===== src/rtl/tick_pkg.sv =====
// Shared types and default parameters for the tick generator slice.
package tick_pkg;

    typedef enum logic {
        ST_PAUSE = 1'b0,
        ST_RUN   = 1'b1
    } state_t;

    typedef enum logic [1:0] {
        RATE_0 = 2'd0,
        RATE_1 = 2'd1,
        RATE_2 = 2'd2,
        RATE_3 = 2'd3
    } rate_t;

    localparam int unsigned DB_CYCLES_DEF = 500000;
    localparam int unsigned CNT_W_DEF     = 26;
    localparam int unsigned DIV0_DEF      = 50000000;
    localparam int unsigned DIV1_DEF      = 25000000;
    localparam int unsigned DIV2_DEF      = 5000000;
    localparam int unsigned DIV3_DEF      = 1;

endpackage


===== src/rtl/btn_debounce.sv =====
// Raw pushbutton conditioning: 2-FF synchronizer, stability counter and
// a single-cycle press event on the debounced rising edge.
module btn_debounce
    import tick_pkg::*;
#(
    parameter int unsigned DB_CYCLES = DB_CYCLES_DEF
) (
    input  logic clk,
    input  logic clear,
    input  logic raw,
    output logic level,
    output logic press_evt
);

    localparam int unsigned CW = $clog2(DB_CYCLES + 1);
    localparam logic [CW-1:0] LAST = CW'(DB_CYCLES - 1);

    logic          sync1;
    logic          sync2;
    logic [CW-1:0] cnt;

    // press_evt is registered on the flip edge so it is visible in the
    // same cycle the new debounced level is.
    always_ff @(posedge clk) begin
        if (clear) begin
            sync1     <= 1'b0;
            sync2     <= 1'b0;
            cnt       <= '0;
            level     <= 1'b0;
            press_evt <= 1'b0;
        end else begin
            sync1     <= raw;
            sync2     <= sync1;
            press_evt <= 1'b0;
            if (sync2 == level) begin
                cnt <= '0;
            end else if (cnt == LAST) begin
                cnt       <= '0;
                level     <= ~level;
                press_evt <= ~level;
            end else begin
                cnt <= cnt + 1'b1;
            end
        end
    end

endmodule


===== src/rtl/tick_gen.sv =====
// Enable-pulse source for the hex counter: run/pause toggle, single step
// while paused, and a rate-selectable divider while running.
module tick_gen
    import tick_pkg::*;
#(
    parameter int unsigned DB_CYCLES = DB_CYCLES_DEF,
    parameter int unsigned CNT_W     = CNT_W_DEF,
    parameter int unsigned DIV0      = DIV0_DEF,
    parameter int unsigned DIV1      = DIV1_DEF,
    parameter int unsigned DIV2      = DIV2_DEF,
    parameter int unsigned DIV3      = DIV3_DEF
) (
    input  logic       clk,
    input  logic       clear,
    input  logic       run_btn,
    input  logic       step_btn,
    input  logic [1:0] rate_sel,
    output logic       tick_out,
    output logic       running
);

    localparam logic [CNT_W-1:0] TC0 = CNT_W'(DIV0 - 1);
    localparam logic [CNT_W-1:0] TC1 = CNT_W'(DIV1 - 1);
    localparam logic [CNT_W-1:0] TC2 = CNT_W'(DIV2 - 1);
    localparam logic [CNT_W-1:0] TC3 = CNT_W'(DIV3 - 1);

    logic run_level, run_evt;
    logic step_level, step_evt;
    logic unused_levels;

    state_t           state;
    rate_t            rate_q;
    rate_t            rate_q2;
    logic             rate_chg;
    logic [CNT_W-1:0] div;
    logic [CNT_W-1:0] tc;

    btn_debounce #(.DB_CYCLES(DB_CYCLES)) u_run_db (
        .clk       (clk),
        .clear     (clear),
        .raw       (run_btn),
        .level     (run_level),
        .press_evt (run_evt)
    );

    btn_debounce #(.DB_CYCLES(DB_CYCLES)) u_step_db (
        .clk       (clk),
        .clear     (clear),
        .raw       (step_btn),
        .level     (step_level),
        .press_evt (step_evt)
    );

    assign unused_levels = run_level ^ step_level;
    assign rate_chg      = (rate_q != rate_q2);

    always_comb begin
        tc = TC0;
        case (rate_q)
            RATE_0:  tc = TC0;
            RATE_1:  tc = TC1;
            RATE_2:  tc = TC2;
            default: tc = TC3;
        endcase
    end

    // A run press on the terminal-count edge still emits that tick; the
    // state change and divider clear override the divider update below it.
    always_ff @(posedge clk) begin
        if (clear) begin
            state    <= ST_PAUSE;
            running  <= 1'b0;
            tick_out <= 1'b0;
            div      <= '0;
            rate_q   <= RATE_0;
            rate_q2  <= RATE_0;
        end else begin
            rate_q   <= rate_t'(rate_sel);
            rate_q2  <= rate_q;
            tick_out <= 1'b0;
            case (state)
                ST_PAUSE: begin
                    div <= '0;
                    if (run_evt) begin
                        state   <= ST_RUN;
                        running <= 1'b1;
                    end else if (step_evt && !rate_chg) begin
                        tick_out <= 1'b1;
                    end
                end
                default: begin
                    if (rate_chg) begin
                        div <= '0;
                    end else if (div == tc) begin
                        div      <= '0;
                        tick_out <= 1'b1;
                    end else begin
                        div <= div + 1'b1;
                    end
                    if (run_evt) begin
                        state   <= ST_PAUSE;
                        running <= 1'b0;
                        div     <= '0;
                    end
                end
            endcase
        end
    end

endmodule


===== config.mk =====
export PLATFORM = ihp-sg13g2
export DESIGN_NAME = tick_gen
export DESIGN_NICKNAME = d
export VERILOG_FILES = /design/src/rtl/tick_pkg.sv /design/src/rtl/btn_debounce.sv /design/src/rtl/tick_gen.sv
export SDC_FILE = /design/constraint.sdc
export NUM_CORES = 1
export LEC_CHECK = 0
export BUFFER_PORTS_ARGS = -buffer_cell sg13g2_buf_1
export CAP_MARGIN = 15
export CORE_MARGIN = 17
export CORE_UTILIZATION = 57
export DETAILED_ROUTE_END_ITERATION = 10
export PLACE_DENSITY = 0.77
export SETUP_SLACK_MARGIN = 0.1
export SYNTH_ARGS = -nofsm -noshare
export SYNTH_HDL_FRONTEND = slang
export SYNTH_SLANG_ARGS = --single-unit

===== constraint.sdc =====
create_clock -name clk -period 1.5 [get_ports clk]
set_input_delay 0.075 -clock clk [delete_from_list [all_inputs] [get_ports clk]]
set_output_delay 0.075 -clock clk [all_outputs]
set_load 0.01 [all_outputs]

# Word level (Yosys, flattened, before mapping)

Cells that the tools add are included.

Output and inout port bits: 2
Register bits: 79
Word-level logic and storage cells: 56
Input port bits: 6

Equal/unequal tests: 8
Bitwise gates (word level): 7
Reduce and logical (&&, ||, !) cells: 10
Add/subtract/negate cells: 3
Mux-type cells: 12

Operators by type and width:

| kind                                                                   | count |
|---|---|
| 26-bit one-hot mux with 3 select lines                                 | 1 |
| 19-bit by 1-bit adder with 19-bit output (second input constant)       | 2 |
| 19-bit equality test (second input constant)                           | 2 |
| 26-bit by 1-bit adder with 26-bit output (second input constant)       | 1 |
| 26-bit equality test                                                   | 1 |
| 3-bit OR reduction                                                     | 4 |
| 1-bit 2-to-1 mux                                                       | 11 |
| 1-bit NOT                                                              | 7 |
| 5-bit OR reduction                                                     | 1 |
| 2-bit AND reduction                                                    | 2 |
| 1-bit equality test                                                    | 2 |
| 2-bit by 1-bit equality test with 1-bit output (second input constant) | 1 |
| 2-bit equality test (second input constant)                            | 1 |
| 2-bit logical NOT                                                      | 1 |
| 2-bit inequality test                                                  | 1 |
| 1-bit logical AND                                                      | 1 |
| 1-bit logical NOT                                                      | 1 |

# Logic depth before layout (Yosys ltp)

Gate-level depths: netlist (run 1).

Depth in word-level cells: 6
Mapped depth: 7

# Hierarchy

From an unflattened synthesis (run 1), not the netlist that was laid out.

Cell total of the unflattened synthesis: 417
Area, all modules: 7633.1 um2

Modules (own cells, without submodules):

| module       | area an instance (um2) | instances | sequential area each (um2) | cells each |
|---|---|---|---|---|
| btn_debounce | 2173.7                 | 2         | 1126.7                     | 116 |
| tick_gen     | 3285.8                 | 1         | 1616.6                     | 185 |

# Worst setup path after synthesis (run 1)

Ideal clock, no wire load.

Path kind: reg-to-reg
Start point: register div[1]
End point: register div[25]
Data arrival time: 1218 ps
Cell stages (with the launch flop): 8
Slack: 143 ps
Library setup time: 138 ps
Required time: 1362 ps
Cells stage by stage: dfrbpq_1 > nand4_1 > buf_2 > or3_1 > buf_2 > nor4_1 > mux2_1 > nor4_1

Longest elaborated chain between the ends: 2

RTL lines:

| item                                                                             | line           | text |
|---|---|---|
| start, declared                                                                  | tick_gen.sv:35 | `logic [CNT_W-1:0] div;` |
| start signal, assigned                                                           | tick_gen.sv:98 | `div <= div + 1'b1;` |
| branches (longest 2 deep; another with 26-bit by 1-bit adder with 26-bit output) | -              |  |

Parallel ways; which one is timed is not known.
A chain may end at the register's enable or synchronous reset.

# Worst setup path after layout (run 1)

Start point: register rate_q[1]
End point: register div[6]

Longest elaborated chain between the ends: 4

RTL lines:

| item                                              | line           | text |
|---|---|---|
| start, declared                                   | tick_gen.sv:32 | `rate_t rate_q;` |
| start signal, assigned                            | tick_gen.sv:78 | `rate_q <= rate_t'(rate_sel);` |
| 2-bit equality test, or another cell as far along | tick_gen.sv:59 | `case (rate_q)` |
| 26-bit one-hot mux with 3 select lines            | tick_gen.sv:59 |  |
| 26-bit equality test                              | tick_gen.sv:94 | `end else if (div == tc) begin` |
| 5-bit OR reduction (no line) *                    | -              |  |

Mark *: on every way between the ends. The rest lies on a longest branch, timed or not.

==> results.cfg, run 1 <==
[sta]
finalMaxSlewViolations = 0
period_needed_ns = 1.30
fmaxAchievable_ghz = 0.768
hold_viol = 0
drv_fanout = 1
worstMarginPinSlew_ns = 0.308
whs_ns = 0.0659
finalClockSkew_ns = 0.00618
rsz0062_at_grt = true
fin_tns_setup_ns = 0
max_slew_margin_pct = 87.7
period_share_pct = 86.8
setup_viol = 0

[cells_and_area]
layout-drive-gt1-share_pct = 8.09
multi_input_area_um2 = 3000
nFillCells = 606
fin_area_um2 = 8320
diodes = 0
area_growth_pct = 17.3
fin_nets = 526
ff_latch_area_um2 = 3870

[worst_setup_path]
startpoint = rate_q[1]
cpPeakStageDelay_ns = 0.27
reg2reg_setup_slack_ns = 0.20
crit_end = div[6]
worstSetupPathType = reg -> reg
ff2ff_path_depth = 7
cp_slowest_cell = and4_2
cp-start-kind = register
reg2reg_from = rate_q[1]
crit_path_end_kind = register
cp.required_ns = 1.71
worstPathCellList = buf_1, nor2_1, nand4_1, a22oi_1, and4_2, buf_4, nor3_1
cp.arrival_ns = 1.51
worstPathMaxFanout = 8
reg2reg_to = div[6]

[detailed_routing]
drt_iter0_drc = 109
drc = 0
vias_per_cell = 5.34
routedLengthmetal2_um = 5850
dr_wl_metal3_um = 3750
firstDrtPassIters = 4
ant_nets = 0
wl_per_cell_um = 18.8
num_vias = 2770
drt_wl_total_um = 9770
metal4_length_um = 164

[cts]
cts_tree = done
h-tree-depth = 4
clk_path_buf_depth = 2
cts.sinks = 79
numCtsBuffers = 17
cts_root_buf = buf_4
clkLatencyLatePin_ns = 0.33
clkSlewWorstSetupHoldPaths_ns = 0.03

[pwr]
peakVddDrop_mv = 4.33
total_leakage_power_uw = 0.269
p_total_uw = 4270
power_density_nw_per_um2 = 513

[placement]
placed_area_um2 = 7710
port-buffer-count = 7
gp_congestion = 0.459
dp_hpwl_um = 7070

[synthesis]
ys_warn_count = 1
syn_area_per_cell_um2 = 18.0
synthCells = 395
ys_seq_elements = 79
synthesis.area_um2 = 7090
ys_types = 30
ys_seq_area_share_pct = 54.6

[floorplan]
boundaryPins = 8
rows = 29
core_um2 = 12200
tapCellCount = 0
die_x_um = 146
die_h_um = 146
dieArea_um2 = 21200
start_util_pct = 58.4

[outcome]
status = complete, but fails checks
violations = fanout limit

[global_routing]
antenna_found_initial = 0
grt_pass1_vias = 2841
grtUsageTotal_pct = 6.74
overflow = 0
grt_max_degree = 17
grt_pass1_wl_um = 16500

[min_path]
hp-class = in -> reg

[flow_run]
drv_cap = 0
==> what timing repair did <==
action / 4_1_cts / 5_1_grt
endpoints found under the setup margin: 16 / 41
hold buffers: 4 / 0
setup buffers: 0 / 8
cloned: 0 / 0
gates resized for setup: 2 / 14
hold endpoints to repair: 4 / 0
pin swaps: 1 / 7
==> worst max-delay path, delay by kind of cell (launching register included) <==
family	cells	cell delay, ns
flops	1	0.26
buf+inv	2	0.26
compound gates	1	0.15
simple gates	4	0.51
==> power by group <==
part	switching, µW	internal (µW)
Sequential	6.48	2860
Clock	525	805
Combinational	44.6	24.7
==> cell type report <==
cell class,instances,area share [%]
inverter,17,1.11
tie,79,6.89
multi-input combinational,283,36.1
clock inverter,1,0.0654
sequential,79,46.6
timing repair buffer,43,4.56
clock buffer,17,4.71
==> cell families after synthesis <==
group	Yosys count	share of synthesized area, %
xor gates and xnor gates	64	13.1
other	1	0.102
buffers and inverters	32	3.89
AOI/OAI and AO/OA	14	1.92
muxes	1	0.256
DFF	79	54.6
and+or+nand+nor	204	26.2
==> how the worst min path moves through the flow <==
| stage | from | end | slack (ns) | cells past startpoint |
|---|---|---|---|---|
| after global routing | clear | tick_out | 0.05 | 4 |
| after CTS | clear | rate_q2[1] | 0.06 | 3 |
| after floorplan | rate_sel[0] | rate_q[0] | 0.17 | 1 |
| after detailed placement | run_btn | u_run_db.sync1 | 0.23 | 2 |
| after global placement | step_btn | u_step_db.sync1 | 0.22 | 2 |
| final | clear | tick_out | 0.07 | 4 |
==> sequential cells by signal, indices dropped and copies added (netlist names), 2 cells and up <==
name           flops
rate_q2            2
rate_q             2
div               26
u_run_db.cnt      19
u_step_db.cnt     19
==> layout by cell type, fill, tap and decap left out, drive strengths merged <==
cell type,instances
a21o,2
a21oi,7
a22oi,1
and2,2
and3,5
and4,5
buf,56
dfrbpq,79
dlygate4sd3,4
inv,18
mux2,1
nand2,25
nand2b,8
nand3,17
nand3b,1
nand4,18
nor2,60
nor2b,11
nor3,27
nor4,18
o21ai,4
or2,3
or3,2
or4,2
tiehi,79
xnor2,38
xor2,26
==> routing by layer <==
metal / vias up / part of all wire (%) / GRT usage [%]
Metal5: - / 0 / 0
Metal4: 0 / 1.7 / 0
Metal1: 1569 / - / -
Metal2: 1162 / 60 / 18.6
Metal3: 39 / 38 / 9.47
==> Yosys cell counts, drive strengths merged <==
| library cell | instances | area share (%) |
|---|---|---|
| nand4 | 18 | 2.8 |
| a22oi | 1 | 0.15 |
| o21ai | 4 | 0.51 |
| or2 | 3 | 0.38 |
| nor2 | 60 | 6.2 |
| nand3 | 17 | 2.2 |
| or3 | 2 | 0.36 |
| inv | 17 | 1.3 |
| nor3 | 27 | 3.5 |
| and4 | 5 | 1.0 |
| xnor2 | 38 | 7.8 |
| nand2b | 8 | 1.0 |
| buf | 15 | 2.6 |
| mux2 | 1 | 0.26 |
| a21oi | 7 | 0.90 |
| nor4 | 18 | 3.1 |
| xor2 | 26 | 5.3 |
| a21o | 2 | 0.36 |
| tiehi | 1 | 0.10 |
| or4 | 2 | 0.41 |
| nand3b | 1 | 0.18 |
| dfrbpq | 79 | 55 |
| nand2 | 25 | 2.6 |
| and2 | 2 | 0.26 |
| and3 | 5 | 0.90 |
| nor2b | 11 | 1.4 |
==> through the flow <==
step | worst slack (ns) | instances | utilization [%]
2_1_floorplan | 0.143 | 473 | -
3_3_place_gp | 0.109 | 489 | 63.4
3_5_place_dp | 0.0554 | 489 | 63.4
4_1_cts | 0.108 | 511 | 67.3
5_1_grt | 0.0593 | 519 | 68.4
6_report | 0.198 | 519 | 68.4
Note: power is estimated with default switching activity, not from simulation.
==> inputs of run 2 (changes only) <==
--- a/config.mk
+++ b/config.mk
@@ -8,9 +8,8 @@
 export BUFFER_PORTS_ARGS = -buffer_cell sg13g2_buf_1
 export CAP_MARGIN = 15
 export CORE_MARGIN = 17
-export CORE_UTILIZATION = 57
+export CORE_UTILIZATION = 40
 export DETAILED_ROUTE_END_ITERATION = 10
-export PLACE_DENSITY = 0.77
 export SETUP_SLACK_MARGIN = 0.1
 export SYNTH_ARGS = -nofsm -noshare
 export SYNTH_HDL_FRONTEND = slang
==> run 2 against run 1 <==
  * The flow still finishes with violations (fanout limit)
  * Register-to-register slack worse by 0.04 ns
  * Clock-buffer cell count unchanged
  * Hold slack worse by 0.033 ns
  * Critical endpoint is now div[16]
==> results.cfg, run 2 (synthesis results as in run 1) <==
[cts]
clk_path_buf_depth = 2
cts.sinks = 79
clkSlewWorstSetupHoldPaths_ns = 0.03
clkLatencyLatePin_ns = 0.33
numCtsBuffers = 17
cts_root_buf = buf_4
cts_tree = done
h-tree-depth = 4

[cells_and_area]
layout-drive-gt1-share_pct = 6.01
fin_nets = 523
nFillCells = 990
top_register = div
largest_reg_flops = 26
most-common-layout-cells = dfrbpq_1 (79), tiehi (79), nor2_1 (58)
reg_top3 = div x26, u_run_db.cnt x19, u_step_db.cnt x19
diodes = 0
area_growth_pct = 16.2

[pwr]
total_leakage_power_uw = 0.577
peakVddDrop_mv = 7.60
power_density_nw_per_um2 = 515

[sta]
worstMarginPinSlew_ns = 0.312
max_slew_margin_pct = 87.5
finalMaxSlewViolations = 0
fmaxAchievable_ghz = 0.747
rsz0062_at_grt = false
setup_viol = 0
fin_tns_setup_ns = 0
drv_fanout = 1
finalClockSkew_ns = 0.00388
period_needed_ns = 1.34
hold_viol = 0
fin_ws_ns = 0.160
period_share_pct = 89.3

[min_path]
hp-class = in -> reg

[placement]
gp_congestion = 0.477
port-buffer-count = 7
place_ws_ns = 0.108
dp_hpwl_um = 7150

[global_routing]
antenna_found_initial = 0
grt_pass1_wl_um = 16000
grt_max_degree = 17
grt_pass1_vias = 2867
overflow = 0
grtUsageTotal_pct = 4.93

[worst_setup_path]
cp.required_ns = 1.70
cp.arrival_ns = 1.54
worstPathMaxFanout = 6
cp-start-kind = register
worstSetupPathType = reg -> reg
crit_path_end_kind = register

[detailed_routing]
wl_per_cell_um = 18.1
num_vias = 2761
firstDrtPassIters = 4
drt_iter0_drc = 149
ant_nets = 0
vias_per_cell = 5.35
drt_wl_total_um = 9340
drc = 0

[outcome]
status = complete, but fails checks
violations = fanout limit

[floorplan]
die_h_um = 167
dieArea_um2 = 27900
start_util_pct = 41.7
core_um2 = 17000
boundaryPins = 8
die_x_um = 167
rows = 34
tapCellCount = 0

[flow_run]
drv_cap = 0
## run 2: area by class of cell
type	count	area (µm²)	area share (%)
tie cells	79	573	6.95
clock inverters	1	5.44	0.0660
multi-input cells	283	2970	36.0
flip-flops and latches	79	3870	46.9
clock buffers	17	392	4.75
inverters	17	92.5	1.12
repair buffers	40	343	4.16
## run 2: per-layer routing
metal   up-vias  GRT usage [%]  wire [µm]
Metal1     1559              -          -
Metal2     1170           12.5       5220
Metal3       32           7.67       3880
Metal4        0         0.0975        242
Metal5        -              0          0
## run 2: power by group
group          internal, µW  switching (µW)
clock                   804             507
sequential             2860            5.55
combinational          24.2            44.7
## run 2: final timing paths
kind	endpoint	startpoint	slack, ns	depth (start not counted)
min	u_step_db.cnt[4]	clear	0.03	3
max	div[16]	div[0]	0.16	7
max reg2reg	div[16]	div[0]	0.16	7
min reg2reg	u_run_db.sync2	u_run_db.sync1	0.26	1
## run 2: worst max-delay path, stage by stage (launching register included)
cell	delay, ns
dfrbpq_1	0.23
nand4_1	0.11
buf_2	0.12
or4_1	0.21
a21oi_1	0.10
and4_1	0.23
buf_1	0.15
nor3_1	0.07
## run 2: what timing repair did
action / 4_1_cts / 5_1_grt
gates resized for setup: 0 / 6
setup buffers: 0 / 2
hold buffers: 4 / 0
endpoints found under the hold margin: 4 / 0
endpoints found under the setup margin: 0 / 35
## run 2: through the flow
stage / instances / util (%) / hold WS, ns / total power [µW] / instance area, µm²
detailed placement: 492 / 45.4 / 0.226 / 2950 / 7730
floorplan: 473 / - / 0.165 / 2950 / 7660
global route: 516 / 48.4 / 0.0371 / 4390 / 8240
global placement: 492 / 45.4 / 0.226 / 2950 / 7730
finish: 516 / 48.4 / 0.0329 / 4250 / 8240
CTS: 514 / 48.1 / 0.0234 / 4290 / 8200
==> inputs of run 3 (changes only) <==
--- a/config.mk
+++ b/config.mk
@@ -10,6 +10,7 @@
 export CORE_MARGIN = 17
 export CORE_UTILIZATION = 40
 export DETAILED_ROUTE_END_ITERATION = 10
+export RECOVER_POWER = 25
 export SETUP_SLACK_MARGIN = 0.1
 export SYNTH_ARGS = -nofsm -noshare
 export SYNTH_HDL_FRONTEND = slang
==> run 3 against run 2 <==
  * The flow still finishes with violations (fanout limit)
  * Global-route usage unchanged
  * Sequential share of layout area about the same
  * Register-to-register slack about the same
  * Hold slack got worse by 0.0018 ns
  * Die area unchanged
  * Maximum frequency decreased by 0.19%
  * Final area about the same
  * Setup slack got worse by 0.0026 ns
  * Critical path depth unchanged
  * Highest routed layer unchanged
==> results.cfg, run 3 (synthesis results as in run 1) <==
[outcome]
status = complete, but fails checks
violations = fanout limit

[sta]
drv_fanout = 1
fin_tns_setup_ns = 0
period_needed_ns = 1.34
hold_viol = 0
rsz0062_at_grt = false
finalMaxSlewViolations = 0
setup_viol = 0
max_slew_margin_pct = 86.9
worstMarginPinSlew_ns = 0.327
finalClockSkew_ns = 0.00438
fmaxAchievable_ghz = 0.745
period_share_pct = 89.5

[flow_run]
drv_cap = 0

[cells_and_area]
largest_reg_flops = 26
fin_nets = 523
layout-drive-gt1-share_pct = 5.62
diodes = 0
stdcell_count = 516
reg_top3 = div x26, u_run_db.cnt x19, u_step_db.cnt x19
most-common-layout-cells = dfrbpq_1 (79), tiehi (79), nor2_1 (60)
top_register = div
area_growth_pct = 16.1
nFillCells = 992

[detailed_routing]
firstDrtPassIters = 5
drt_wl_total_um = 9350
drc = 0
vias_per_cell = 5.38
dr_wl_metal3_um = 3910
wl_per_cell_um = 18.1
routedLengthmetal2_um = 5200
ant_nets = 0
drt_iter0_drc = 161
metal4_length_um = 249
num_vias = 2777

[global_routing]
grt_max_degree = 17
antenna_found_initial = 0
overflow = 0
grtUsageTotal_pct = 4.93
grt_pass1_wl_um = 16000
grt_pass1_vias = 2867

[pwr]
total_leakage_power_uw = 0.577
peakVddDrop_mv = 7.60
power_density_nw_per_um2 = 516
p_total_uw = 4250

[floorplan]
tapCellCount = 0
die_h_um = 167
boundaryPins = 8
dieArea_um2 = 27900
start_util_pct = 41.7
rows = 34
core_um2 = 17000
die_x_um = 167

[cts]
cts.sinks = 79
numCtsBuffers = 17
clkSlewWorstSetupHoldPaths_ns = 0.03
h-tree-depth = 4
cts_root_buf = buf_4
clk_path_buf_depth = 2
cts_tree = done
clkLatencyLatePin_ns = 0.33

[min_path]
hp-class = in -> reg
min_path_cells = 3

[worst_setup_path]
cp-start-kind = register
worstSetupPathType = reg -> reg
worstPathMaxFanout = 6
ff2ff_path_depth = 7
crit_path_end_kind = register
cp.required_ns = 1.70
cp.arrival_ns = 1.54

[placement]
port-buffer-count = 7
dp_cells = 492
gp_congestion = 0.477
dp_hpwl_um = 7150
-- run 3: cell types whose count changed in the layout (fill, tap and decap cells not counted) --
cell and change:
nor2_1 +2, nor2_2 -2
-- run 3: path summary, 6_finish.rpt --
check | endpoint | start | slack (ns)
worst max-delay path | div[16] | div[0] | 0.16
worst min-delay path | u_step_db.cnt[4] | clear | 0.03
worst max register to register | div[16] | div[0] | 0.16
worst min register to register | u_run_db.sync2 | u_run_db.sync1 | 0.26
-- run 3: power breakdown --
group	switching, µW	internal [µW]
Sequential	5.53	2860
Combinational	44.5	24.2
Clock	510	804
Total	560	3690
-- run 3: cell type report --
class | instances | area [µm²] | area share (%)
clock buffers | 17 | 392 | 4.76
clock inverters | 1 | 5.44 | 0.0661
repair buffers | 40 | 343 | 4.16
flip-flops and latches | 79 | 3870 | 47.0
tie cells | 79 | 573 | 6.96
multi-input cells | 283 | 2960 | 35.9
inverters | 17 | 92.5 | 1.12
-- run 3: through the flow --
stage / hold WS, ns / util (%) / area (µm²) / worst slack (ns)
floorplan: 0.165 / - / 7660 / 0.143
global placement: 0.226 / 45.4 / 7730 / 0.161
detailed placement: 0.226 / 45.4 / 7730 / 0.108
CTS: 0.0234 / 48.1 / 8200 / 0.100
global route: 0.0371 / 48.4 / 8240 / 0.0754
finish: 0.0311 / 48.4 / 8240 / 0.158
-- run 3: worst max-delay path: stages, from the launching register on --
cell and delay [ns]:
dfrbpq_1 0.23, nand4_1 0.11, buf_2 0.12, or4_1 0.21, a21oi_1 0.10, and4_1 0.23
buf_1 0.16, nor3_1 0.07
-- run 3: what timing repair did --
| item | in CTS | in global routing |
|---|---|---|
| gates resized for setup | 0 | 6 |
| endpoints found under the setup margin | 0 | 35 |
| endpoints found under the hold margin | 4 | 0 |
| hold buffers | 4 | 0 |
| setup buffers | 0 | 2 |
-- run 3: per-layer routing --
| metal | vias up | global-route usage (%) | share of wire, % |
|---|---|---|---|
| Metal3 | 33 | 7.67 | 42 |
| Metal4 | 0 | 0.0975 | 2.7 |
| Metal2 | 1185 | 12.5 | 56 |
| Metal5 | - | 0 | 0 |
| Metal1 | 1559 | - | - |
